$ cat config.mk
export PLATFORM = asap7
export DESIGN_NAME = register_file_n
export DESIGN_NICKNAME = d
export VERILOG_FILES = /design/src/rtl/register_file_n.sv
export SDC_FILE = /design/constraint.sdc
export NUM_CORES = 1
export LEC_CHECK = 0
export BUFFER_PORTS_ARGS = -buffer_cell BUFx2_ASAP7_75t_R
export CAP_MARGIN = 10
export CORE_MARGIN = 1.5
export CORE_UTILIZATION = 60
export CORNER = BC
export CTS_CLUSTER_SIZE = 12
export DETAILED_ROUTE_END_ITERATION = 10
export PLACE_DENSITY = 0.81
export SYNTH_ARGS = -nofsm -noshare
export SYNTH_HDL_FRONTEND = slang
export SYNTH_SLANG_ARGS = --single-unit
$ cat constraint.sdc
# times in ps, capacitances in fF
create_clock -name clock -period 251 [get_ports clock]
set_input_delay 0 -clock clock [delete_from_list [all_inputs] [get_ports clock]]
set_output_delay 0 -clock clock [all_outputs]
set_load 1 [all_outputs]
$ cat src/rtl/register_file_n.sv
`default_nettype none
// ============================================================================
// Module   : register_file_n
// Brief    : NUM_T temporary plus NUM_R general registers. Masked inc/dec/load/clear
//            writes, two combinational read ports, and a sticky overflow flag.
// Revision : 1.0  initial release
// ============================================================================
module register_file_n #(
  parameter int NBITS = 8,
  parameter int NUM_R = 4,
  parameter int NUM_T = 4,
  parameter int SAT   = 0,
  parameter int SW    = (NUM_R + NUM_T > 1) ? $clog2(NUM_R + NUM_T) : 1
) (
  input  logic             clock,
  input  logic             reset,
  input  logic [NBITS-1:0] i,
  input  logic [1:0]       FunSel,
  input  logic [NUM_R-1:0] RSel,
  input  logic [NUM_T-1:0] TSel,
  input  logic [SW-1:0]    O1Sel,
  input  logic [SW-1:0]    O2Sel,
  input  logic             ClrOvf,
  output logic [NBITS-1:0] O1,
  output logic [NBITS-1:0] O2,
  output logic             Ovf
);

  localparam int               NREG     = NUM_R + NUM_T;
  localparam logic [NBITS-1:0] ZERO     = '0;
  localparam logic [NBITS-1:0] ONE      = NBITS'(1);
  localparam logic [NBITS-1:0] ALL_ONES = {NBITS{1'b1}};
  localparam logic [1:0]       FN_DEC   = 2'b00;
  localparam logic [1:0]       FN_INC   = 2'b01;
  localparam logic [1:0]       FN_LOAD  = 2'b10;

  logic [NBITS-1:0] regs_q [NREG];
  logic [NBITS-1:0] regs_d [NREG];
  logic [NREG-1:0]  wr_en;
  logic             ovf_q;
  logic             ovf_d;
  logic             ovf_hit;

  // Storage is ordered by read-select value: T1..T(NUM_T), then R1..R(NUM_R).
  for (genvar k = 0; k < NUM_T; k++) begin : g_t_en
    assign wr_en[k] = TSel[NUM_T-1-k];
  end
  for (genvar k = 0; k < NUM_R; k++) begin : g_r_en
    assign wr_en[NUM_T+k] = RSel[NUM_R-1-k];
  end

  always_comb begin
    ovf_hit = 1'b0;
    for (int k = 0; k < NREG; k++) begin
      regs_d[k] = regs_q[k];
      if (wr_en[k]) begin
        case (FunSel)
          FN_DEC: begin
            if (regs_q[k] == ZERO) begin
              ovf_hit   = 1'b1;
              regs_d[k] = (SAT != 0) ? ZERO : ALL_ONES;
            end else begin
              regs_d[k] = regs_q[k] - ONE;
            end
          end
          FN_INC: begin
            if (regs_q[k] == ALL_ONES) begin
              ovf_hit   = 1'b1;
              regs_d[k] = (SAT != 0) ? ALL_ONES : ZERO;
            end else begin
              regs_d[k] = regs_q[k] + ONE;
            end
          end
          FN_LOAD: regs_d[k] = i;
          default: regs_d[k] = ZERO;
        endcase
      end
    end
    // A fresh boundary hit outranks a simultaneous clear request.
    ovf_d = ovf_hit | (ovf_q & ~ClrOvf);
  end

  always_ff @(posedge clock) begin
    if (reset) begin
      for (int k = 0; k < NREG; k++) begin
        regs_q[k] <= ZERO;
      end
      ovf_q <= 1'b0;
    end else begin
      for (int k = 0; k < NREG; k++) begin
        regs_q[k] <= regs_d[k];
      end
      ovf_q <= ovf_d;
    end
  end

  always_comb begin
    O1 = ZERO;
    O2 = ZERO;
    for (int k = 0; k < NREG; k++) begin
      if (O1Sel == SW'(k)) O1 = regs_q[k];
      if (O2Sel == SW'(k)) O2 = regs_q[k];
    end
  end

  assign Ovf = ovf_q;

endmodule
`default_nettype wire

== After elaboration in Yosys (flattened, before gate mapping) ==
Memory sizes are Yosys's and may differ from the RTL's.
Cells that the tools add are included.
Word-level totals
  register bits after elaboration: 1
  memories kept: 1
  output and inout port bits: 17
  memory bits (writable): 64
Operators by class
  multiplexer cells: 91
  reduce and logical (&&, ||, !) cells: 11
  bitwise gates (word level): 11
  add/sub/neg operators: 16
  eq/ne operators: 24
Memory list
  regs_q: depth 8, bits a word 8, read ports 8, clocked after Yosys merged registers in 0, write ports 8, line 37  | logic [NBITS-1:0] regs_q [NREG];
Operator list (number)
  2-to-1 mux 8 bit: 48
  one-hot mux 8 bit (3 select lines): 8
  adder 8 x 1 -> 8 bit, second input constant: 8
  equality test 8 bit, second input constant: 8
  zero test 8 bit: 8
  subtractor 8 x 1 -> 8 bit, second input constant: 8
  2-to-1 mux 1 bit: 27
  equality test 3 bit, second input constant: 8
  one-hot mux 1 bit (2 select lines): 8
  equality test 3 x 2 -> 1 bit, second input constant: 4
  OR 1 bit: 9
  equality test 3 x 1 -> 1 bit, second input constant: 2
  zero test 3 bit: 2
  equality test 2 x 1 -> 1 bit, second input constant: 1
  equality test 2 bit, second input constant: 1
  zero test 2 bit: 1
  bitwise AND 1 bit: 1
  inverter 1 bit: 1

== Longest topological paths before layout ==
Gate-level depths: netlist (run 1).
  depth after elaboration: 26
  gate-level depth with buffers: 7
  gate-level depth less buffers: 6

== Worst setup path after synthesis (run 1) ==
Ideal clock, no wire load.
  kind: register -> register
  start point: mem regs_q[3][0], in the netlist regs_q[0][24]
  end point: mem regs_q[3][7], in the netlist regs_q[0][31]
  stages on the path, launching flop included: 8
  arrival: 213.9 ps
  path buffers: 1
  path slack: 27.0 ps
  required time: 240.9 ps
  cells stage by stage: DFFHQNx1 > BUFx2 > AND4x1 > AND4x2 > XNOR2x2 > AO32x1 > OR3x1 > OA211x2
RTL lines (line)
  from (decl): 37

==> results of run 1 <==
tightest hold or removal path, cell delays in order:
cell	delay, ps
BUFx2	10
BUFx2	12
BUFx3	27
AOI221x1	15
stage by stage:
| step | power, mW | setup WS [ps] |
|---|---|---|
| detailed placement | 1.01 | 38.0 |
| global route | 1.40 | 25.4 |
| global placement | 1.00 | 41.4 |
| CTS | 1.36 | 31.3 |
| floorplan | 0.941 | 27.0 |
| finish | 1.37 | 29.0 |
Yosys cell counts, types with 6 or more instances:
| library cell | number | area share [%] |
|---|---|---|
| AND2x2 | 20 | 1.8 |
| AND3x1 | 25 | 2.3 |
| AND4x1 | 16 | 1.7 |
| AO21x1 | 61 | 5.6 |
| AO221x1 | 32 | 4.9 |
| AO32x1 | 14 | 1.7 |
| AO33x2 | 8 | 1.2 |
| AOI21x1 | 9 | 1.1 |
| AOI221x1 | 10 | 2.1 |
| BUFx2 | 82 | 6.3 |
| BUFx3 | 7 | 0.64 |
| DFFHQNx1 | 65 | 20 |
| INVx1 | 72 | 3.3 |
| NAND2x1 | 59 | 5.4 |
| NOR2x1 | 19 | 1.7 |
| OA211x2 | 70 | 8.6 |
| OA21x2 | 30 | 3.2 |
| OA222x2 | 6 | 1.1 |
| OA22x2 | 6 | 0.92 |
| OAI21x1 | 29 | 3.6 |
| OAI22x1 | 15 | 2.3 |
| OR2x2 | 16 | 1.5 |
| OR3x1 | 59 | 5.4 |
| OR4x1 | 16 | 1.7 |
| XNOR2x2 | 29 | 4.9 |
| XOR2x2 | 16 | 2.7 |
cell families (layout without fill, tap and decap cells):
kind of cell / count (synthesis) / count (layout)
DFF: 65 / 65
AOI/OAI and AO/OA: 303 / 303
buffers and inverters: 164 / 210
xor gates and xnor gates: 46 / 46
and+or+nand+nor: 242 / 242
power by group through the flow:
stage	Combinational (mW)	Clock [mW]	Sequential (mW)
finish	0.544	0.343	0.481
detailed placement	0.521	0	0.493
global placement	0.513	0	0.492
CTS	0.536	0.342	0.480
global route	0.559	0.354	0.483
floorplan	0.483	0	0.458
flip-flops by register name, summed over array words and instances, names as in the netlist:
signal,flops
Ovf,1
regs_q,64
routing by layer:
| layer | up-vias | wire, um | GRT usage (%) |
|---|---|---|---|
| M7 | - | 0 | 0 |
| M6 | 0 | 3 | 0 |
| M5 | 4 | 147 | 4.95 |
| M4 | 146 | 479 | 4.14 |
| M3 | 958 | 1330 | 26.8 |
| M2 | 4612 | 819 | 29.0 |
| M1 | 3124 | - | - |
how the worst max path moves through the flow:
stage	startpoint	endpoint	slack, ps	depth (start not counted)
after CTS	regs_q[1][9]$_SDFFE_PP0P_	Ovf$_SDFF_PP0_	31	7
final	regs_q[1][9]$_SDFFE_PP0P_	Ovf$_SDFF_PP0_	29	7
after detailed placement	regs_q[1][9]$_SDFFE_PP0P_	regs_q[1][15]$_SDFFE_PP0P_	38	5
after global placement	regs_q[1][9]$_SDFFE_PP0P_	regs_q[1][15]$_SDFFE_PP0P_	41	5
after floorplan	regs_q[0][24]$_SDFFE_PP0P_	regs_q[0][31]$_SDFFE_PP0P_	27	7
after global routing	regs_q[1][9]$_SDFFE_PP0P_	Ovf$_SDFF_PP0_	25	7
final cells by class:
class / instances / area share (%)
multi-input combinational: 591 / 64.4
sequential: 65 / 18.5
timing repair buffer: 123 / 9.51
inverter: 72 / 3.07
tap: 92 / 2.62
clock buffer: 15 / 1.92
==> flow_summary.ini, run 1 <==
[grt]
first_global_vias = 7693
pin_count_of_the_biggest_net_entering_global_routing = 40
grt_first_pass_wirelength_um = 4130
globalRoute.totalOverflow = 0
gr-usage-all-layers_pct = 13.3

[sta]
holdWs_ps = 3.73
final_max_slew_viol_count = 0
min_period_ps = 222
skew_ps = 3.05
timing.final.setup_violations = 0
maxSlewHeadroom_pct = 65.9
tightest_pin_transition_ps = 109
rsz0062_at_grt = false
timing_hold_violations_final = 0
maxClockFrequency_mhz = 4500
fin_setup_tns_ps = 0
final.period_utilization_pct = 88.4

[layout]
finish.utilization_pct = 65.9
filler_cell_count = 758
layout_commonest_cell = BUFx2
final_layout_size_suffix_gt1_share_pct = 39.5
layout.cell_area.non_filler_um2 = 103
multi_input_comb_area_um2 = 66.0
most-common-layout-cells = 81 x BUFx2, 72 x INVx1, 70 x OA211x2, 65 x DFFHQNx1, 61 x AO21x1
n_antenna_cell = 0
synthesis_to_finish_area_growth_pct = 7.75
fin_nets = 889
regArea_um2 = 19.0
stdcell_count = 958

[clock_tree]
max-clock-path-buffers = 2
cts_tree = built
post_cts_hold_buffer_count = 38
tritoncts.num_buffers = 9
clock-sinks = 65
clock-root-buffer = BUFx4
clk_latency_ps = 49
cts_resized = 0
h-tree-depth = 3
post-cts-setup-buffers = 0
clkTransAtPathRegs_ps = 17

[place]
port_buffers = 43
placedInstanceArea_um2 = 97.8
routabilityCongestion = 0.658
place.detailed.hpwl_um = 1960
placed_instances = 905

[die]
fp.coreArea_um2 = 156
die-width_um = 15.6
fp.dieArea_um2 = 243
dieHeight_um = 15.6
num_io_pins = 44
number_of_placement_rows = 46
initial_core_util_pct = 61.2

[power]
comb_power_share_pct = 39.8
power-per-cell-area_nw_per_um2 = 13300
net-switching-power_mw = 0.465
p_int_mw = 0.904
switching_share_pct = 33.9
share_seq_of_total_power_pct = 35.2
leakage_nw = 64.7
power_frac_clock_pct = 25.1
max-vdd-ir-drop_mv = 3.71

[yosys]
synth_compound_gate_area_share_pct = 38.4
synth.ff_latch_count = 65
mappedNetlistNets = 847
synth_warnings = 1
ys_seq_area_share_pct = 19.9
post_synth_inst_count = 820
ys_async_sr_fraction_pct = 0
avgSynthCellArea_um2 = 0.116
post_synthesis_xor_xnor_area_fraction_pct = 7.77
synth_fa_ha_area_share_pct = 0
cell_variety_after_synth = 36
synth-simple-area-share_pct = 23.2
syn_area_um2 = 95.2
main_combinational_cell_family_by_area_after_synthesis = compound AO/OA/AOI/OAI gates
ys_dominant_reg_cell = DFFHQNx1

[worst_setup_path]
r2r_setup_slk_ps = 29
reg2reg_to = Ovf$_SDFF_PP0_
worstPathArrival_ps = 264
crit_required_ps = 293
crit_path_start_kind = flip-flop
cp-end-kind = flip-flop
critPathBufInv = 1
worst_path_dominant_cell_family = simple AND/OR/NAND/NOR gates
slowest_delay_ps = 59
critical-path-slowest-cell = DFFHQNx1
timing.rr.start = regs_q[1][9]$_SDFFE_PP0P_
type_of_the_worst_setup_path = flip-flop to flip-flop
worst-path-max-fanout = 9
cp_cell_sequence = OR4x1, OR4x1, OR4x1, AND3x1, AND4x1, OAI21x1, BUFx2
r2r_cells = 7
path_common_cell = OR4x1

[hold_path]
worstHoldStart = reset
min_path_cells = 4
hold_end = regs_q[0][29]$_SDFFE_PP0P_
hold_path_class = input port to flip-flop

[detailed_routing]
via_density = 9.23
drt_iter0_drc = 419
detail_route.wirelength_um = 2780
vias = 8844
drt-pass1-iter-count = 4
detail-route-antenna-nets = 0
routed_wire_length_per_instance_um = 2.90
route.detailed.drc = 0

[run]
max_cap_violations = 0

[status]
outcome = completed
Power figures use the tool's default switching activity.
==> inputs of run 2 (changes only) <==
--- a/config.mk
+++ b/config.mk
@@ -8,11 +8,11 @@
 export BUFFER_PORTS_ARGS = -buffer_cell BUFx2_ASAP7_75t_R
 export CAP_MARGIN = 10
 export CORE_MARGIN = 1.5
-export CORE_UTILIZATION = 60
+export CORE_UTILIZATION = 62
 export CORNER = BC
-export CTS_CLUSTER_SIZE = 12
+export CTS_CLUSTER_SIZE = 24
 export DETAILED_ROUTE_END_ITERATION = 10
-export PLACE_DENSITY = 0.81
+export PLACE_DENSITY = 0.83
 export SYNTH_ARGS = -nofsm -noshare
 export SYNTH_HDL_FRONTEND = slang
 export SYNTH_SLANG_ARGS = --single-unit
==> run 2 against run 1 <==
Fmax rose by 2.6%. Worst hold slack got worse by 3.0 ps. Via count rose by 1.3%. First-iteration DRC count rose by 1.7%. Register-to-register slack improved by 6 ps. Critical endpoint is now regs_q[1][15]$_SDFFE_PP0P_. Highest routed layer unchanged.
==> flow_summary.ini, run 2 (synthesis results as in run 1) <==
[status]
outcome = completed

[worst_setup_path]
timing.rr.start = regs_q[1][8]$_SDFFE_PP0P_
crit_path_start_kind = flip-flop
worst_path_dominant_cell_family = simple AND/OR/NAND/NOR gates
worst-path-max-fanout = 10
critPathBufInv = 0
worstPathArrival_ps = 258
critical-path-slowest-cell = DFFHQNx1
slowest_delay_ps = 63
reg2reg_to = regs_q[1][15]$_SDFFE_PP0P_
r2r_cells = 5
cp_cell_sequence = OR4x1, OR4x1, XOR2x2, AO221x1, OA211x2
cp-end-kind = flip-flop
path_common_cell = OR4x1
type_of_the_worst_setup_path = flip-flop to flip-flop
r2r_setup_slk_ps = 35
crit_required_ps = 293

[place]
placedInstanceArea_um2 = 97.5
routabilityCongestion = 0.656
placed_instances = 901
port_buffers = 43
place.detailed.hpwl_um = 1970
detailedPlace.worstSlack_ps = 29.7

[sta]
timing.final.ws_setup_ps = 34.6
final.period_utilization_pct = 86.2
maxSlewHeadroom_pct = 59.3
rsz0062_at_grt = false
tightest_pin_transition_ps = 130
min_period_ps = 216
timing_hold_violations_final = 0
holdWs_ps = 0.697
maxClockFrequency_mhz = 4620
timing.final.setup_violations = 0
fin_setup_tns_ps = 0
skew_ps = 2.57
final_max_slew_viol_count = 0

[detailed_routing]
detail-route-antenna-nets = 0
via_density = 9.39
wirelength_m2_um = 763
route.detailed.drc = 0
routed_wire_length_per_instance_um = 2.91
detail_route.wirelength_um = 2780
drt-pass1-iter-count = 4
routed_length_on_m3_um = 1320
drt_iter0_drc = 426
dr_wl_m4_um = 517
vias = 8960

[power]
comb_power_share_pct = 39.4
switching_share_pct = 34.2
power.total_mw = 1.37
max-vdd-ir-drop_mv = 4.86
share_seq_of_total_power_pct = 35.2
p_int_mw = 0.903
power-per-cell-area_nw_per_um2 = 13400
leakage_nw = 64.4
power_frac_clock_pct = 25.4
net-switching-power_mw = 0.469

[layout]
filler_cell_count = 784
layout_commonest_cell = BUFx2
stdcell_count = 954
fin_nets = 886
finish.utilization_pct = 68.0
most-common-layout-cells = 82 x BUFx2, 72 x INVx1, 70 x OA211x2, 65 x DFFHQNx1, 61 x AO21x1
synthesis_to_finish_area_growth_pct = 7.40
final_layout_size_suffix_gt1_share_pct = 39.4
number_of_flip_flops_under_the_largest_register_name = 64
n_antenna_cell = 0
layout.cell_area.non_filler_um2 = 102
largest-register = regs_q

[hold_path]
hold_end = Ovf$_SDFF_PP0_
min_path_cells = 6
hold_path_class = input port to flip-flop
worstHoldStart = ClrOvf

[clock_tree]
clock-sinks = 65
post_cts_hold_buffer_count = 36
cts_tree = built
max-clock-path-buffers = 2
clock-root-buffer = BUFx4
clkTransAtPathRegs_ps = 18
clk_latency_ps = 48
post-cts-setup-buffers = 0
h-tree-depth = 3
tritoncts.num_buffers = 9
cts_resized = 0

[die]
initial_core_util_pct = 63.3
dieHeight_um = 15.4
die-width_um = 15.4
fp.coreArea_um2 = 150
num_io_pins = 44
fp.dieArea_um2 = 237
number_of_placement_rows = 45

[run]
max_cap_violations = 0

[grt]
first_global_vias = 7779
gr-usage-all-layers_pct = 14.1
grt_first_pass_wirelength_um = 4120
globalRoute.totalOverflow = 0
pin_count_of_the_biggest_net_entering_global_routing = 32
run 2: final cells by class:
class | instances | area [um2] | area share [%]
Clock buffer | 16 | 2.00 | 1.95
Inverter | 72 | 3.15 | 3.08
Multi-Input combinational cell | 591 | 66.0 | 64.6
Sequential cell | 65 | 19.0 | 18.5
Tap cell | 90 | 2.62 | 2.57
Timing Repair Buffer | 120 | 9.45 | 9.24
run 2: worst min-delay path, stage by stage:
cell and delay (ps):
BUFx2 10, BUFx2 11, BUFx2 12, OR3x1 11, BUFx2 13, OAI21x1 5
run 2: how the worst max path moves through the flow:
stage	cells past startpoint	from	slack [ps]	to
after CTS	6	regs_q[0][24]$_SDFFE_PP0P_	37	regs_q[0][31]$_SDFFE_PP0P_
after global routing	6	regs_q[1][8]$_SDFFE_PP0P_	30	Ovf$_SDFF_PP0_
after global placement	6	regs_q[0][24]$_SDFFE_PP0P_	32	regs_q[0][31]$_SDFFE_PP0P_
after floorplan	7	regs_q[0][24]$_SDFFE_PP0P_	27	regs_q[0][31]$_SDFFE_PP0P_
final	5	regs_q[1][8]$_SDFFE_PP0P_	35	regs_q[1][15]$_SDFFE_PP0P_
after detailed placement	6	regs_q[0][24]$_SDFFE_PP0P_	30	regs_q[0][31]$_SDFFE_PP0P_
run 2: per-layer routing:
metal / up-vias / global-route usage (%) / share of wire (%)
M7: - / 0 / 0
M1: 3119 / - / -
M3: 1036 / 29.0 / 47
M2: 4606 / 29.5 / 27
M4: 185 / 5.02 / 19
M6: 0 / 0 / 0.43
M5: 14 / 5.08 / 6.0
run 2: power groups by stage:
| stage | Sequential [mW] | Combinational, mW | Clock, mW |
|---|---|---|---|
| global route | 0.484 | 0.554 | 0.359 |
| finish | 0.482 | 0.541 | 0.348 |
| detailed placement | 0.493 | 0.518 | 0 |
| floorplan | 0.458 | 0.483 | 0 |
| global placement | 0.493 | 0.510 | 0 |
| CTS | 0.481 | 0.532 | 0.344 |
==> inputs of run 3 (changes only) <==
--- a/config.mk
+++ b/config.mk
@@ -7,12 +7,14 @@
 export LEC_CHECK = 0
 export BUFFER_PORTS_ARGS = -buffer_cell BUFx2_ASAP7_75t_R
 export CAP_MARGIN = 10
+export CELL_PAD_IN_SITES_DETAIL_PLACEMENT = 1
+export CELL_PAD_IN_SITES_GLOBAL_PLACEMENT = 1
 export CORE_MARGIN = 1.5
-export CORE_UTILIZATION = 62
+export CORE_UTILIZATION = 49
 export CORNER = BC
 export CTS_CLUSTER_SIZE = 24
 export DETAILED_ROUTE_END_ITERATION = 10
-export PLACE_DENSITY = 0.83
+export PLACE_DENSITY_LB_ADDON = 0.1
 export SYNTH_ARGS = -nofsm -noshare
 export SYNTH_HDL_FRONTEND = slang
 export SYNTH_SLANG_ARGS = --single-unit
==> constraint.sdc (replaced) <==
# times in ps, capacitances in fF
create_clock -name clock -period 244 [get_ports clock]
set_input_delay 0 -clock clock [delete_from_list [all_inputs] [get_ports clock]]
set_output_delay 0 -clock clock [all_outputs]
set_load 1 [all_outputs]
==> run 3 against run 2 <==
Critical path depth grew 1. Largest cell class unchanged. Core utilization shrank 14 points. Final cell count grew 2.2%. Via count shrank 0.95%. Critical endpoint is now O1[1]. Die area grew 21%. Largest power group unchanged. Global-route usage shrank 0.96 points.
==> flow_summary.ini, run 3 (synthesis results as in run 1) <==
[place]
port_buffers = 43
detailedPlace.worstSlack_ps = 30.0
routabilityCongestion = 0.678
place.detailed.hpwl_um = 2260

[worst_setup_path]
r2r_setup_slk_ps = 32
worst_path_dominant_cell_family = compound AO/OA/AOI/OAI gates
crit_path_start_kind = flip-flop
critical-path-slowest-cell = DFFHQNx1
timing.rr.start = regs_q[0][27]$_SDFFE_PP0P_
worst-path-max-fanout = 8
reg2reg_to = regs_q[0][31]$_SDFFE_PP0P_
slowest_delay_ps = 42
type_of_the_worst_setup_path = flip-flop to output pin
r2r_cells = 6
cp_cell_sequence = BUFx3, OR3x1, OA211x2, OA222x2, NAND2x1, BUFx2
cp-end-kind = output pin
critPathBufInv = 2
worstPathArrival_ps = 214
crit_required_ps = 244

[grt]
globalRoute.totalOverflow = 0
pin_count_of_the_biggest_net_entering_global_routing = 39
grt_first_pass_wirelength_um = 4640
first_global_vias = 8020
gr-usage-all-layers_pct = 13.2

[detailed_routing]
route.detailed.drc = 0
vias = 8875
dr_wl_m4_um = 390
detail_route.wirelength_um = 3170
wirelength_m2_um = 1080
detail-route-antenna-nets = 0
drt-pass1-iter-count = 4
routed_length_on_m3_um = 1610
drt_iter0_drc = 299
routed_wire_length_per_instance_um = 3.25
via_density = 9.10

[die]
initial_core_util_pct = 49.8
num_io_pins = 44
fp.coreArea_um2 = 191
fp.dieArea_um2 = 287
dieHeight_um = 16.9
number_of_placement_rows = 51
die-width_um = 16.9

[layout]
filler_cell_count = 1447
regArea_um2 = 19.0
fin_nets = 898
most-common-layout-cells = 83 x BUFx2, 72 x INVx1, 70 x OA211x2, 65 x DFFHQNx1, 61 x AO21x1
synthesis_to_finish_area_growth_pct = 8.30
layout_commonest_cell = BUFx2
n_antenna_cell = 0
largest-register = regs_q
final_layout_size_suffix_gt1_share_pct = 40.0
number_of_flip_flops_under_the_largest_register_name = 64
multi_input_comb_area_um2 = 66.0

[clock_tree]
max-clock-path-buffers = 2
clkTransAtPathRegs_ps = 17
clock-sinks = 65
clk_latency_ps = 48
h-tree-depth = 3
post-cts-setup-buffers = 0
clock-root-buffer = BUFx4
tritoncts.num_buffers = 9
cts_tree = built

[power]
net-switching-power_mw = 0.481
power-per-cell-area_nw_per_um2 = 13100
power_frac_clock_pct = 21.1
comb_power_share_pct = 42.5
p_int_mw = 0.869
leakage_nw = 65.1
max-vdd-ir-drop_mv = 3.55
switching_share_pct = 35.6
share_seq_of_total_power_pct = 36.4

[sta]
final.period_utilization_pct = 87.6
maxSlewHeadroom_pct = 69.9
skew_ps = 3.10
timing.final.setup_violations = 0
tightest_pin_transition_ps = 96.2
timing.final.ws_setup_ps = 30.3
timing_hold_violations_final = 0
maxClockFrequency_mhz = 4680
min_period_ps = 214
rsz0062_at_grt = false
final_max_slew_viol_count = 0
fin_setup_tns_ps = 0

[run]
max_cap_violations = 0

[hold_path]
hold_end = regs_q[0][0]$_SDFFE_PP0P_
hold_path_class = input port to flip-flop
worstHoldStart = FunSel[1]
min_path_cells = 4

[status]
outcome = completed
-- run 3: cell types whose count changed in the layout (fill, tap and decap cells not counted), sizes merged --
| cell | delta |
|---|---|
| BUF | +9 |
-- run 3: how the worst max path moves through the flow --
stage                                from                    endpoint  cells past startpoint
6_report        regs_q[1][1]$_SDFFE_PP0P_                       O1[1]                      6
5_1_grt         regs_q[1][1]$_SDFFE_PP0P_                       O1[1]                      6
4_1_cts         regs_q[1][1]$_SDFFE_PP0P_                       O1[1]                      6
3_5_place_dp   regs_q[0][27]$_SDFFE_PP0P_  regs_q[0][31]$_SDFFE_PP0P_                      6
3_3_place_gp   regs_q[0][27]$_SDFFE_PP0P_  regs_q[0][31]$_SDFFE_PP0P_                      6
2_1_floorplan  regs_q[0][24]$_SDFFE_PP0P_  regs_q[0][31]$_SDFFE_PP0P_                      7
-- run 3: per-stage QoR --
stage	hold slack, ps	total power, mW	std cells	util [%]	cell area, um2
after floorplan	5.62	0.968	820	-	95.2
after global placement	20.9	1.05	924	51.7	98.9
after detailed placement	20.6	1.06	924	51.7	98.9
after CTS	1.22	1.34	975	53.9	103
after global routing	1.82	1.38	975	53.9	103
final	3.13	1.35	975	53.9	103
-- run 3: area by class of cell --
class | count | share of cell area, %
multi-input combinational | 591 | 64.1
inverter | 72 | 3.06
clock buffer | 13 | 1.37
sequential | 65 | 18.4
tap | 102 | 2.89
timing repair buffer | 132 | 10.2
-- run 3: per-layer routing --
layer | share of wire [%] | vias to the layer above | GRT usage [%]
M7 | 0 | - | 0
M6 | 0 | 0 | 0
M5 | 2.9 | 0 | 3.17
M4 | 12 | 76 | 3.33
M3 | 51 | 722 | 28.1
M2 | 34 | 4937 | 29.0
M1 | - | 3140 | -
-- run 3: power by group through the flow --
stage / sequential, mW / clock [mW] / combinational, mW
6_report: 0.491 / 0.285 / 0.574
5_1_grt: 0.493 / 0.296 / 0.591
4_1_cts: 0.490 / 0.284 / 0.569
3_5_place_dp: 0.503 / 0 / 0.553
3_3_place_gp: 0.502 / 0 / 0.546
2_1_floorplan: 0.471 / 0 / 0.497
-- run 3: timing repair --
action                    4_1_cts  5_1_grt
hold endpoints to repair       57        0
hold buffers                   38        0
resized for setup               0        0
-- run 3: worst register-to-register path: cells and delay by family, from the launching register on --
family / cells / stage delay (ps)
AND/OR/NAND/NOR: 3 / 88
flip-flops: 1 / 49
XOR/XNOR: 1 / 26
AO/OA/AOI/OAI: 2 / 48
